### src/rtl/opsum_reducer.sv
// Output-psum reducer: per-row add of PE partial sums and buffered input psums, streamed two rows per word.
// Optional signed saturation and sticky sat_flag output are enabled by defining REDUCER_SAT_EN.

module opsum_reducer #(
    parameter int ROW_NUM = 32,
    parameter int DW      = 16
) (
    input  logic                  clk,
    input  logic                  reset,
    input  logic [5:0]            row_en,
    input  logic [ROW_NUM*DW-1:0] ipsum_in,
    input  logic [ROW_NUM*DW-1:0] pe_psum,
    input  logic                  pe_valid,
    output logic                  pe_ready,
    output logic                  ipsum_out_f,
    output logic [2*DW-1:0]       opsum_out,
    output logic                  valid_op,
    input  logic                  ready_op,
    output logic                  busy,
    output logic                  done
`ifdef REDUCER_SAT_EN
    ,
    output logic                  sat_flag
`endif
);

    localparam int IW = $clog2(ROW_NUM);
    localparam int RW = 6;

    typedef enum logic [1:0] {
        S_IDLE,
        S_SEND,
        S_DONE
    } state_t;

    state_t          state, next_state;
    logic [IW-2:0]   word_cnt;
    logic [RW-1:0]   rows_q;
    logic [RW-1:0]   rows_in;
    logic [DW-1:0]   sum_bank [ROW_NUM];
    logic [DW-1:0]   lane_val [ROW_NUM];
    logic            accept;
    logic            last_word;

`ifdef REDUCER_SAT_EN
    logic            any_sat;

    // Returns {saturated, result}; overflow shows as disagreement of the two top bits.
    function automatic logic [DW:0] sat_add(input logic [DW-1:0] a, input logic [DW-1:0] b);
        logic [DW:0] ext;
        ext = {a[DW-1], a} + {b[DW-1], b};
        if (ext[DW] != ext[DW-1])
            return {1'b1, ext[DW] ? {1'b1, {(DW-1){1'b0}}} : {1'b0, {(DW-1){1'b1}}}};
        return {1'b0, ext[DW-1:0]};
    endfunction
`endif

    assign rows_in   = (row_en > RW'(ROW_NUM)) ? RW'(ROW_NUM) : row_en;
    // Word k carries rows 2k and 2k+1; it is the last once row 2k+1 reaches the active count.
    assign last_word = (RW'({word_cnt, 1'b1}) + RW'(1)) >= rows_q;

    // NOTE: every always_comb output gets a default first so no path can infer a latch.
    always_comb begin
`ifdef REDUCER_SAT_EN
        logic sat_bit;
        sat_bit = 1'b0;
        any_sat = 1'b0;
`endif
        for (int r = 0; r < ROW_NUM; r++) begin
            lane_val[r] = '0;
            if (RW'(r) < rows_in) begin
`ifdef REDUCER_SAT_EN
                {sat_bit, lane_val[r]} = sat_add(pe_psum[r*DW +: DW], ipsum_in[r*DW +: DW]);
                any_sat = any_sat | sat_bit;
`else
                lane_val[r] = pe_psum[r*DW +: DW] + ipsum_in[r*DW +: DW];
`endif
            end
        end
    end

    always_comb begin
        next_state  = state;
        pe_ready    = 1'b0;
        accept      = 1'b0;
        ipsum_out_f = 1'b0;
        valid_op    = 1'b0;
        busy        = 1'b0;
        done        = 1'b0;
        opsum_out   = '0;
        case (state)
            S_IDLE: begin
                pe_ready = 1'b1;
                if (pe_valid) begin
                    accept      = 1'b1;
                    ipsum_out_f = (row_en != '0);
                    next_state  = (row_en == '0) ? S_DONE : S_SEND;
                end
            end
            S_SEND: begin
                busy      = 1'b1;
                valid_op  = 1'b1;
                opsum_out = {sum_bank[{word_cnt, 1'b0}], sum_bank[{word_cnt, 1'b1}]};
                if (ready_op && last_word)
                    next_state = S_DONE;
            end
            S_DONE: begin
                done       = 1'b1;
                next_state = S_IDLE;
            end
            default: next_state = S_IDLE;
        endcase
    end

    // NOTE: sequential state uses non-blocking assignments so every register samples pre-edge values.
    always_ff @(posedge clk or negedge reset) begin
        if (!reset) begin
            state    <= S_IDLE;
            word_cnt <= '0;
            rows_q   <= '0;
`ifdef REDUCER_SAT_EN
            sat_flag <= 1'b0;
`endif
        end else begin
            state <= next_state;
            if (accept) begin
                rows_q   <= rows_in;
                word_cnt <= '0;
`ifdef REDUCER_SAT_EN
                sat_flag <= any_sat;
`endif
            end else if (valid_op && ready_op) begin
                word_cnt <= word_cnt + 1'b1;
            end
        end
    end

    // NOTE: the sum bank is reset explicitly because its contents drive opsum_out and must be known after reset.
    always_ff @(posedge clk or negedge reset) begin
        if (!reset) begin
            for (int r = 0; r < ROW_NUM; r++)
                sum_bank[r] <= '0;
        end else if (accept && row_en != '0) begin
            for (int r = 0; r < ROW_NUM; r++)
                sum_bank[r] <= lane_val[r];
        end
    end

endmodule

### config.mk
export PLATFORM = asap7
export DESIGN_NAME = opsum_reducer
export DESIGN_NICKNAME = d
export VERILOG_FILES = /design/src/rtl/opsum_reducer.sv
export SDC_FILE = /design/constraint.sdc
export NUM_CORES = 2
export LEC_CHECK = 0
export BUFFER_PORTS_ARGS = -buffer_cell BUFx3_ASAP7_75t_R
export CELL_PAD_IN_SITES_DETAIL_PLACEMENT = 0
export CELL_PAD_IN_SITES_GLOBAL_PLACEMENT = 2
export CORE_ASPECT_RATIO = 1.75
export CORE_MARGIN = 1.2
export CORE_UTILIZATION = 30
export CORNER = WC
export CTS_BUF_LIST = BUFx4_ASAP7_75t_R BUFx8_ASAP7_75t_R BUFx16f_ASAP7_75t_R
export DETAILED_ROUTE_END_ITERATION = 8
export HOLD_SLACK_MARGIN = 8.0
export PLACE_DENSITY = 0.66
export SLEW_MARGIN = 10
export SYNTH_ARGS = -nofsm -noshare
export SYNTH_HDL_FRONTEND = slang
export SYNTH_SLANG_ARGS = --single-unit
### constraint.sdc
# times in ps, capacitances in fF
create_clock -name clk -period 1010 [get_ports clk]
set_input_delay 101 -clock clk [delete_from_list [all_inputs] [get_ports clk]]
set_output_delay 101 -clock clk [all_outputs]
set_load 1 [all_outputs]
Word level (Yosys, flattened, before mapping)
Index checks and enable logic that the tools add are counted.
{ "totals": {"ff_bits": 524, "input_bits": 1034, "word_cells": 172} }
{ "op_classes": {"n_addsub": 34, "magnitude_cmp": 36, "eq_ne": 4, "muxes": 53, "bitwise": 2, "reduce_logical": 8} }
{ "ops": {"columns": ["op", "count"], "rows": [
  ["$mux 16", 36],
  ["$add 16x16->16", 32],
  ["$bmux 16 s5", 2],
  ["$lt 5x6->1 const A", 16],
  ["$lt 4x6->1 const A", 8],
  ["$mux 32", 1],
  ["$lt 3x6->1 const A", 4],
  ["$ge 6x6->1 const B", 2],
  ["$lt 1x6->1 const A", 2],
  ["$lt 2x6->1 const A", 2],
  ["$not 5->6", 2],
  ["$mux 4", 2],
  ["$mux 1", 7],
  ["$add 5x1->6 const B", 1],
  ["$ge 6x6->1", 1],
  ["$gt 6x6->1 const B", 1],
  ["$logic_not 6->1", 1],
  ["$mux 2", 3],
  ["$mux 6", 1],
  ["$reduce_bool 6->1", 1],
  ["$add 4x1->4 const B", 1],
  ["$ne 2x2->1 const B", 2],
  ["$pmux 2 s2", 1],
  ["$logic_and 1x1->1", 3],
  ["5 further kinds", 5]
]} }

Logic depth before layout (Yosys ltp)
{ "logic_depth": {"ltp_word": 5, "ltp_mapped": 12, "ltp_nobuf": 9} }

Worst setup path before layout
No wires, ideal clock.
{ "synth_timing": {"path_type": "input -> output", "startpoint": "in row_en[4]", "endpoint": "out ipsum_out_f", "t_arrival_ps": 470.2, "t_required_ps": 909.0, "path_slack_ps": 438.8, "path_stages": 9, "n_path_buf": 6, "path_cell_list": "BUFx3 -> OR4x1 -> BUFx3 -> OAI21x1 -> INVx2 -> BUFx6f -> BUFx3 -> BUFx3 -> BUFx3"} }
{ "synth_via": {"elab_chain_len": 3} }
{ "synth_rtl": {"columns": ["element", "line", "source"], "rows": [
  ["start, declared", "10", "input logic [5:0] row_en,"],
  ["$reduce_bool 6->1", "96", "ipsum_out_f = (row_en != '0);"],
  ["$mux 1", "94", "if (pe_valid) begin"],
  ["$mux 1", "91", "case (state)"],
  ["end, declared", "15", "output logic ipsum_out_f,"]
]} }
No other way between the ends.

Worst setup path in the final report
{ "layout_timing": {"startpoint": "reg word_cnt[0]", "endpoint": "out opsum_out[13]"} }
{ "layout_via": {"elab_chain_len": 5} }
{ "layout_rtl": {"columns": ["element", "line", "source"], "rows": [
  ["start, declared", "37", "logic [IW-2:0] word_cnt;"],
  ["start signal, assigned", "133", "word_cnt <= word_cnt + 1'b1;"],
  ["$not 5->6 (implied by the code)", "103", "opsum_out = {sum_bank[{word_cnt, 1'b0}], sum_bank[{word_cnt, 1'b1}]};"],
  ["$bmux 16 s5", "103", null],
  ["$mux 16 (implied by the code) (2 in series)", "103", null],
  ["$mux 32", "91", null],
  ["end, declared", "16", "output logic [2*DW-1:0] opsum_out,"]
]} }
No other way between the ends. The select of a mux whose other input is x is not followed.

==> qor.csv <==
metric,value,unit
drive_above_1_share,53.0,%
synth_most_common_cell,AND2x2,
clock_latency,117,ps
synth.yosys.seq_area_share,24.8,%
yosys-top-cells-count,"637 x AND2x2, 524 x DFFASRHQNx1, 494 x XOR2x2",
maxCapViolations,0,
diodes,0,
area_growth,16.6,%
internal_power,1.93,mW
cp-endpoint,opsum_out[13],
p_leak,9480,nW
die_x,41.4,um
synth_flop_cell,DFFASRHQNx1,
ys_seq_elements,524,
finalHoldViolations,0,
final.setup.tns,0,ps
grt_start_max_net_pins,89,
wirelength,29.6,mm
gp_congestion,0.602,
via_per_inst,7.97,
nets,8347,
antenna_left,0,
cts_htree_levels,2,
crit_fanout,65,
synth_area_leaders,"DFFASRHQNx1 25%, XOR2x2 9.9%, XNOR2x2 8.3%",
track_usage,11.7,%
grt-ovfl-total,0,
cts_tree,done,
stdcell_count,7932,
grt_pass1_wl,40.4,mm
start_util,30.2,%
num_vias,63225,
yosysTopAreaCell,DFFASRHQNx1,
port_buffers,1070,
avgSynthCellArea,0.136,um2
drcViolationCount,0,
chipHeight,70.7,um
netlist_instances,5895,
pwr-share-seq,29.1,%
row_count,252,
cts_resized,0,
dp.cells,7862,
period_minus_slack,874,ps
dp_hpwl,25.2,mm
skew,11.4,ps
comb_power_share,58.5,%
crit_type,flop to primary output,
fmax,1140,MHz
cp-end-kind,primary output,
worst_pin_slew,282,ps
cp_data_arrival_time,773,ps
numCtsBuffers,34,
r2r_setup_slack,223,ps
ios,1071,
async_flop_share,100,%
drt_pass1_iterations,4,
power_density,3500,nW/um2
core,2650,um2
pre_cts_ws,219,ps
maxSlewHeadroom,11.9,%
grt_pass1_vias,57715,
hp-class,primary input to flop,
cts_buffer_depth,3,
fin_crit_sh,86.5,%
setup_viol,0,
vdd_drop_max,1720,uV
swShare,40.5,%
slew_violations,0,
cts.sinks,524,
yosys_warnings,1,
synth_top_area_share,24.8,%
setup_slack,136,ps
clk_pin_slew,27,ps
avgRoutedWirePerCell,3.73,um
cp-start-kind,flop,
status,"finished, final reports clean",
net-switching-power,1.32,mW
synth.distinct_cells,46,
syn_area,799,um2
die_area,2930,um2
clkPwrFrac,12.4,%
rsz0062_at_grt,no,
worstRegToRegCells,6,
critPathLaunch,word_cnt[0],
first_iter_violations,1155,
reg2reg_to,sum_bank[235],
critPathRequiredTime,909,ps
root_buffer,BUFx16f,
reg2reg_from,state[0],
-- metal layers --
layer  GRT usage (%)  vias up  wire (um)
M1                 -    23119          -
M2              22.2    36319       9810
M3              26.4     3144      15700
M4              4.20      629       2650
M5              3.44       14       1390
M6                 0        0          4
M7                 0        -          0
-- layout by cell type (no fill, tap or decap), types with 28 or more instances in the layout --
cell type / n
AND2x2: 637
AND3x1: 142
AND4x1: 43
AO21x1: 430
AO221x1: 62
AO22x1: 78
AO32x1: 134
AOI21x1: 28
BUFx16f: 38
BUFx2: 42
BUFx3: 1080
DFFASRHQNx1: 524
FAx1: 32
INVx1: 361
MAJx2: 422
NAND2x1: 312
NOR2x1: 58
OA211x2: 326
OA21x2: 140
OAI21x1: 98
OAI22x1: 336
OR2x2: 148
OR3x1: 149
OR4x1: 30
TIEHIx1: 524
XNOR2x2: 415
XOR2x2: 494
-- power by group through the flow --
stage	combinational [mW]	sequential [mW]	clock, mW
2_1_floorplan	1.48	0.917	0
3_3_place_gp	1.90	0.959	0
3_5_place_dp	1.91	0.959	0
4_1_cts	1.91	0.950	0.410
5_1_grt	2.00	0.961	0.425
6_report	1.91	0.949	0.405
-- cells by family after synthesis --
group | share of synthesized area [%]
DFF | 24.8
AOI/OAI and AO/OA | 26.1
xor gates and xnor gates | 18.2
other | 0.00547
adders and majority gates | 7.74
buffers and inverters | 5.07
and+or+nand+nor | 18.0
-- worst min path at each step --
stage          slack, ps  depth (start not counted)     startpoint            end
3_3_place_gp          80                          1  sum_bank[109]  sum_bank[109]
6_report              28                          3    pe_psum[66]  sum_bank[434]
4_1_cts                8                          3    pe_psum[66]  sum_bank[434]
2_1_floorplan         73                          0          reset      rows_q[0]
5_1_grt               18                          3   pe_psum[320]  sum_bank[176]
3_5_place_dp          80                          1  sum_bank[109]  sum_bank[109]
-- registers in the layout, summed over array words and instances, names as in the netlist --
register  count
sum_bank    512
rows_q        6
word_cnt      4
state         2
-- critical path, cell delays in order (launching register included) --
cell	delay, ps
DFFASRHQNx1	161
BUFx6f	76
BUFx6f	85
NAND2x1	26
OA211x2	59
OR3x1	72
OA211x2	75
OA21x2	38
BUFx3	30
-- metrics by stage --
stage | utilization, % | hold WS [ps] | power [mW] | cell area, um2
after global placement | 34.6 | 80.1 | 2.86 | 916
after CTS | 35.2 | 8.21 | 3.27 | 932
after detailed placement | 34.6 | 80.0 | 2.87 | 916
after floorplan | - | 72.8 | 2.40 | 822
final | 35.2 | 27.6 | 3.26 | 932
after global routing | 35.2 | 18.1 | 3.38 | 932
-- layout make-up --
cell class	instances	area (um2)
multi-input cells	4680	560
inverters	369	16.4
well taps	631	18.4
clock inverters	14	1.63
clock buffers	42	12.5
repair buffers	1148	101
fillers	13261	1720
tie cells	524	22.9
flip-flops and latches	524	199
-- timing repair --
| action | CTS | global route |
|---|---|---|
| setup buffers | 0 | 0 |
| hold buffers | 12 | 0 |
| hold endpoints to repair | 64 | 0 |
(Power assumes the default switching activity.)
